--- config.mk ---
export PLATFORM = asap7
export DESIGN_NAME = id_stage
export DESIGN_NICKNAME = d
export VERILOG_FILES = /design/src/rtl/id_stage.sv
export SDC_FILE = /design/constraint.sdc
export NUM_CORES = 1
export LEC_CHECK = 0
export ABC_CLOCK_PERIOD_IN_PS = 260
export BUFFER_PORTS_ARGS = -buffer_cell BUFx2_ASAP7_75t_R
export CAP_MARGIN = 20
export CORE_MARGIN = 1
export CORE_UTILIZATION = 53
export CORNER = BC
export DETAILED_ROUTE_END_ITERATION = 10
export PLACE_DENSITY = 0.89
export SYNTH_ARGS = -nofsm -noshare
export SYNTH_HDL_FRONTEND = slang
export SYNTH_SLANG_ARGS = --single-unit
--- constraint.sdc ---
# times in ps, capacitances in fF
create_clock -name clk_i -period 260 [get_ports clk_i]
set_clock_uncertainty 15 [all_clocks]
set_input_delay 26 -clock clk_i [delete_from_list [all_inputs] [get_ports clk_i]]
set_output_delay 26 -clock clk_i [all_outputs]
set_load 1 [all_outputs]
--- src/rtl/id_stage.sv ---
// id_stage: RV32I decode stage with a one-entry registered output slot
package id_stage_pkg;
  typedef enum logic [3:0] {
    ALU_ADD, ALU_SUB, ALU_AND, ALU_OR, ALU_XOR, ALU_SLL, ALU_SRL, ALU_SRA,
    ALU_SLT, ALU_SLTU, ALU_EQ, ALU_NE, ALU_GES, ALU_GEU
  } alu_opcode_e;
endpackage

module id_stage import id_stage_pkg::*; #(
  parameter int DATA_WIDTH = 32,
  parameter int REG_ADDR_WIDTH = 5
) (
  input  logic                      clk_i,
  input  logic                      rst_ni,
  input  logic                      flush_i,
  input  logic                      if_valid_i,
  output logic                      if_ready_o,
  input  logic [DATA_WIDTH-1:0]     if_instr_i,
  input  logic [DATA_WIDTH-1:0]     if_pc_i,
  output logic                      ex_valid_o,
  input  logic                      ex_ready_i,
  output alu_opcode_e               alu_operator_o,
  output logic [1:0]                op_a_sel_o,
  output logic                      op_b_sel_o,
  output logic [DATA_WIDTH-1:0]     imm_o,
  output logic [REG_ADDR_WIDTH-1:0] rs1_addr_o,
  output logic [REG_ADDR_WIDTH-1:0] rs2_addr_o,
  output logic [REG_ADDR_WIDTH-1:0] rd_addr_o,
  output logic                      rd_we_o,
  output logic                      branch_o,
  output logic                      jump_o,
  output logic                      load_o,
  output logic                      store_o,
  output logic                      illegal_o,
  output logic [DATA_WIDTH-1:0]     pc_o
);
  typedef struct packed {
    alu_opcode_e               alu;
    logic [1:0]                a_sel;
    logic                      b_sel;
    logic [DATA_WIDTH-1:0]     imm;
    logic [REG_ADDR_WIDTH-1:0] rs1, rs2, rd;
    logic                      we, br, jmp, ld, st, ill;
    logic [DATA_WIDTH-1:0]     pc;
  } dec_t;
  typedef enum logic {EMPTY, FULL} slot_e;

  slot_e state;
  dec_t d, q;
  logic accept;
  logic [DATA_WIDTH-1:0] in;
  logic [6:0] opc, f7;
  logic [2:0] f3;

  // alt selects SUB/SRA; callers only raise it where the encoding allows
  function automatic alu_opcode_e arith(input logic [2:0] f, input logic alt);
    case (f)
      3'b000:  return alt ? ALU_SUB : ALU_ADD;
      3'b001:  return ALU_SLL;
      3'b010:  return ALU_SLT;
      3'b011:  return ALU_SLTU;
      3'b100:  return ALU_XOR;
      3'b101:  return alt ? ALU_SRA : ALU_SRL;
      3'b110:  return ALU_OR;
      default: return ALU_AND;
    endcase
  endfunction

  assign in  = if_instr_i;
  assign opc = in[6:0];
  assign f3  = in[14:12];
  assign f7  = in[31:25];

  always_comb begin
    d = '0;
    d.rs1 = in[19:15];
    d.rs2 = in[24:20];
    d.rd  = in[11:7];
    d.pc  = if_pc_i;
    case (opc)
      7'b0010011: begin
        d.b_sel = 1'b1;
        d.we = 1'b1;
        d.alu = arith(f3, in[30] && f3 == 3'b101);
        d.imm = (f3 == 3'b001 || f3 == 3'b101) ? {{(DATA_WIDTH-5){1'b0}}, in[24:20]}
                                               : {{(DATA_WIDTH-12){in[31]}}, in[31:20]};
        d.ill = (f3 == 3'b001 && f7 != 7'd0) ||
                (f3 == 3'b101 && f7 != 7'd0 && f7 != 7'b0100000);
      end
      7'b0110011: begin
        d.we = 1'b1;
        d.alu = arith(f3, in[30]);
        d.ill = !(f7 == 7'd0 || (f7 == 7'b0100000 && (f3 == 3'b000 || f3 == 3'b101)));
      end
      7'b0110111, 7'b0010111: begin
        d.a_sel = opc[5] ? 2'd2 : 2'd1;
        d.b_sel = 1'b1;
        d.we = 1'b1;
        d.imm = {in[31:12], 12'b0};
      end
      7'b1101111: begin
        d.a_sel = 2'd1;
        d.b_sel = 1'b1;
        d.we = 1'b1;
        d.jmp = 1'b1;
        d.imm = {{(DATA_WIDTH-20){in[31]}}, in[19:12], in[20], in[30:21], 1'b0};
      end
      7'b1100111: begin
        d.b_sel = 1'b1;
        d.we = 1'b1;
        d.jmp = 1'b1;
        d.imm = {{(DATA_WIDTH-12){in[31]}}, in[31:20]};
        d.ill = f3 != 3'b000;
      end
      7'b1100011: begin
        d.br = 1'b1;
        d.imm = {{(DATA_WIDTH-12){in[31]}}, in[7], in[30:25], in[11:8], 1'b0};
        d.alu = f3 == 3'b000 ? ALU_EQ : f3 == 3'b001 ? ALU_NE : f3 == 3'b100 ? ALU_SLT :
                f3 == 3'b101 ? ALU_GES : f3 == 3'b110 ? ALU_SLTU : ALU_GEU;
        d.ill = f3[2:1] == 2'b01;
      end
      7'b0000011: begin
        d.b_sel = 1'b1;
        d.we = 1'b1;
        d.ld = 1'b1;
        d.imm = {{(DATA_WIDTH-12){in[31]}}, in[31:20]};
      end
      7'b0100011: begin
        d.b_sel = 1'b1;
        d.st = 1'b1;
        d.imm = {{(DATA_WIDTH-12){in[31]}}, in[31:25], in[11:7]};
      end
      default: d.ill = 1'b1;
    endcase
    if (d.ill) begin
      d.alu = ALU_ADD;
      {d.we, d.br, d.jmp, d.ld, d.st} = '0;
    end
    if (d.rd == '0) d.we = 1'b0;
  end

  assign ex_valid_o = state == FULL;
  assign if_ready_o = !ex_valid_o || ex_ready_i;
  assign accept     = if_valid_i && if_ready_o && !flush_i;

  always_ff @(posedge clk_i or negedge rst_ni) begin
    if (!rst_ni) begin
      state <= EMPTY;
      q <= '0;
    end else if (flush_i) state <= EMPTY;
    else if (accept) begin
      state <= FULL;
      q <= d;
    end else if (ex_ready_i) state <= EMPTY;
  end

  assign alu_operator_o = q.alu;
  assign op_a_sel_o     = q.a_sel;
  assign op_b_sel_o     = q.b_sel;
  assign imm_o          = q.imm;
  assign rs1_addr_o     = q.rs1;
  assign rs2_addr_o     = q.rs2;
  assign rd_addr_o      = q.rd;
  assign rd_we_o        = q.we;
  assign branch_o       = q.br;
  assign jump_o         = q.jmp;
  assign load_o         = q.ld;
  assign store_o        = q.st;
  assign illegal_o      = q.ill;
  assign pc_o           = q.pc;
endmodule

==> impl_metrics.env <==
export IMPL_synth_compound_area_share_pct=21.2
export IMPL_drtIter0Drc=148
export IMPL_fin_tns_setup_ps=0
export IMPL_synth_top_cell_area_share_pct=52.1
export IMPL_die_w_um=13.3
export IMPL_grt_pass1_wl_um=2830
export IMPL_peakVddDrop_uv=10800
export IMPL_reg2reg_from="ex_valid_o$_DFFE_PN0P_"
export IMPL_r2r_end="imm_o[16]$_DFFE_PN0P_"
export IMPL_powerDensity_nw_per_um2=12800
export IMPL_start_util_pct=54.4
export IMPL_diodes=0
export IMPL_clock_sinks=93
export IMPL_critPathArrivalTime_ps=272
export IMPL_ant_nets=0
export IMPL_die_height_um=13.3
export IMPL_tritoncts="built"
export IMPL_crit_slowest_cell="OR3x2"
export IMPL_place_ws_ps=21.6
export IMPL_outcome="finished clean"
export IMPL_die_area_um2=177
export IMPL_cp_startpoint="ex_valid_o$_DFFE_PN0P_"
export IMPL_fin_nets=920
export IMPL_worst_pin_slew_ps=163
export IMPL_synth_area_um2=67.7
export IMPL_period_share_pct=92.9
export IMPL_synthAdderAreaFrac_pct=0
export IMPL_avgSynthCellArea_um2=0.143
export IMPL_layout_min_cycle_time_ps=242
export IMPL_place_congestion=0.555
export IMPL_pin_count=163
export IMPL_crit_path_start_kind="flip-flop"
export IMPL_synthTopCellsByArea="DFFASRHQNx1, AND2x2, AO21x1"
export IMPL_hold_class="in2reg"
export IMPL_clock_latency_ps=48
export IMPL_overflow=0
export IMPL_grt_pass1_vias=5844
export IMPL_synth_comb_area_leader="compound AO/OA/AOI/OAI gates"
export IMPL_cp_required_ps=290
export IMPL_core_area_um2=124
export IMPL_max_slew_margin_pct=48.9
export IMPL_drive_gt1_share_pct=47.6
export IMPL_worst_slack_ps=18.4
export IMPL_row_count=41
export IMPL_port_buffer_count=162
export IMPL_async_flop_share_pct=100
export IMPL_worst_path_largest_cell_delay_ps=58
export IMPL_cts_hold_buf=131
export IMPL_synth_seq_cells=93
export IMPL_final_core_util_pct=77.2
export IMPL_hold_viol_final=0
export IMPL_synth_warning_count=1
export IMPL_path_cells="NOR2x1, OR3x2, BUFx3, AO221x1, BUFx2"
export IMPL_ys_seq_area_share_pct=52.1
export IMPL_rr_worst_depth=5
export IMPL_yosys_area_share_simple_pct=16.2
export IMPL_drt_total_wl_um=1800
export IMPL_rsz0062_at_grt="false"
export IMPL_crit_family="simple AND/OR/NAND/NOR gates"
export IMPL_path_class="reg2reg"
export IMPL_setup_viol=0
export IMPL_grt_use_total_pct=12.4
export IMPL_yosysTopAreaCell="DFFASRHQNx1"
export IMPL_grt_max_degree=94
export IMPL_critical_path_buf_inv_count=2
export IMPL_cts_setup_buffers=0
export IMPL_synth_xor_area_share_pct=0.237
export IMPL_clockBufferDepth=2
export IMPL_holdPathStages=4
export IMPL_post_cts_resized=0
export IMPL_crit_fanout=30
export IMPL_numCtsBuffers=9
export IMPL_clk_pin_slew_ps=19
export IMPL_firstDrtPassIters=4
export IMPL_hpwl_um=1200
export IMPL_wl_per_cell_um=1.92
export IMPL_detail_route_vias_per_cell=6.47
export IMPL_synth_cells=473
export IMPL_drc=0
export IMPL_p_leak_nw=45.9
export IMPL_cts_root_buf="BUFx4"
export IMPL_synth_distinct_cells=37
export IMPL_r2r_slack_ps=18
export IMPL_hold_end="rs2_addr_o[2]$_DFFE_PN0P_"
export IMPL_syn_to_final_growth_pct=41.9
export IMPL_drv_slew=0
export IMPL_holdCritStartpoint="if_instr_i[22]"
export IMPL_cap_violations=0
export IMPL_ys_flop_type="DFFASRHQNx1"
export IMPL_vias=6064
export IMPL_endpoint_kind="flip-flop"
export IMPL_htreeDepth=3
export IMPL_fmax_mhz=4140
-- synthesized netlist by cell type (3+ instances only) --
cell type    number
AND2x2           54
AND3x1            4
AND4x1            6
AND5x1            4
AO21x1           53
AO221x1          14
AO22x1            5
AO32x1            3
AOI21x1           8
AOI22x1          13
BUFx2            23
BUFx6f            3
DFFASRHQNx1      93
INVx1           106
NAND2x1          18
NOR2x1            4
OA211x2          11
OA21x2           10
OAI22x1           4
OR2x2             5
OR3x1             5
OR4x1             8
-- worst max-delay path by stage --
stage / cells after the start / slack, ps / endpoint
final: 5 / 18 / imm_o[16]$_DFFE_PN0P_
after global routing: 5 / 15 / imm_o[16]$_DFFE_PN0P_
after CTS: 5 / 28 / imm_o[16]$_DFFE_PN0P_
after detailed placement: 6 / 22 / imm_o[28]$_DFFE_PN0P_
after global placement: 6 / 26 / imm_o[28]$_DFFE_PN0P_
after floorplan: 8 / 52 / imm_o[24]$_DFFE_PN0P_
-- metrics by stage --
| stage | hold WS [ps] | cell area [um2] | total power, mW | std cells |
|---|---|---|---|---|
| final | 2.99 | 96.0 | 1.23 | 937 |
| after CTS | 0.319 | 95.9 | 1.22 | 936 |
| after detailed placement | 23.4 | 84.6 | 0.849 | 790 |
| after global routing | 0.419 | 96.0 | 1.26 | 937 |
| after floorplan | -5.90 | 71.7 | 0.715 | 565 |
| after global placement | 23.0 | 84.6 | 0.842 | 790 |
-- cells by family after synthesis --
family | after synthesis
other | 1
and+or+nand+nor | 117
xor gates and xnor gates | 1
DFF | 93
AOI/OAI and AO/OA | 127
buffers and inverters | 134
-- layer usage --
| layer | GRT usage [%] | routed length [um] |
|---|---|---|
| M2 | 26.5 | 554 |
| M3 | 25.2 | 888 |
| M4 | 4.03 | 251 |
| M5 | 5.71 | 103 |
| M6 | 0 | 0 |
| M7 | 0 | 0 |
-- sequential cells by signal (all words and copies together) (netlist names) --
register and count:
alu_operator_o 4, branch_o 1, ex_valid_o 1, illegal_o 1, imm_o 32, jump_o 1, load_o 1, op_a_sel_o 2
op_b_sel_o 1, pc_o 32, rd_addr_o 5, rd_we_o 1, rs1_addr_o 5, rs2_addr_o 5, store_o 1
-- placed cells by master (no fill, tap or decap), drive strengths merged --
| cell | n |
|---|---|
| NAND3 | 2 |
| OA22 | 1 |
| OAI22 | 4 |
| AND4 | 8 |
| OR5 | 2 |
| AOI211 | 1 |
| DFFASRHQN | 93 |
| AO31 | 1 |
| AND3 | 4 |
| OAI21 | 2 |
| OA33 | 1 |
| BUF | 317 |
| INV | 107 |
| NAND2 | 18 |
| OR3 | 6 |
| AO221 | 14 |
| OR4 | 9 |
| NOR2 | 4 |
| AOI22 | 13 |
| AOI21 | 8 |
| OR2 | 5 |
| AO32 | 3 |
| AO21 | 53 |
| XOR2 | 1 |
| NOR3 | 1 |
| AO22 | 5 |
| TIEHI | 93 |
| OA211 | 11 |
| AND2 | 54 |
| OA21 | 10 |
| AND5 | 4 |
-- layout make-up --
class | instances | area [um2]
repair buffers | 302 | 22.3
flip-flops and latches | 93 | 35.3
multi-input cells | 245 | 25.5
tie cells | 93 | 4.07
clock buffers | 15 | 1.82
inverters | 107 | 4.69
well taps | 82 | 2.39
fillers | 534 | 28.3
-- power breakdown --
part	leakage (nW)	internal (mW)	switching, mW
Sequential	10.4	0.489	0.0306
Combinational	34.0	0.189	0.178
Clock	1.46	0.170	0.169
-- worst min-delay path, stage by stage --
cell	delay [ps]
BUFx2	11
BUFx2	15
AND2x2	15
AO21x1	12
No activity file was read; power rests on OpenSTA's default activity.
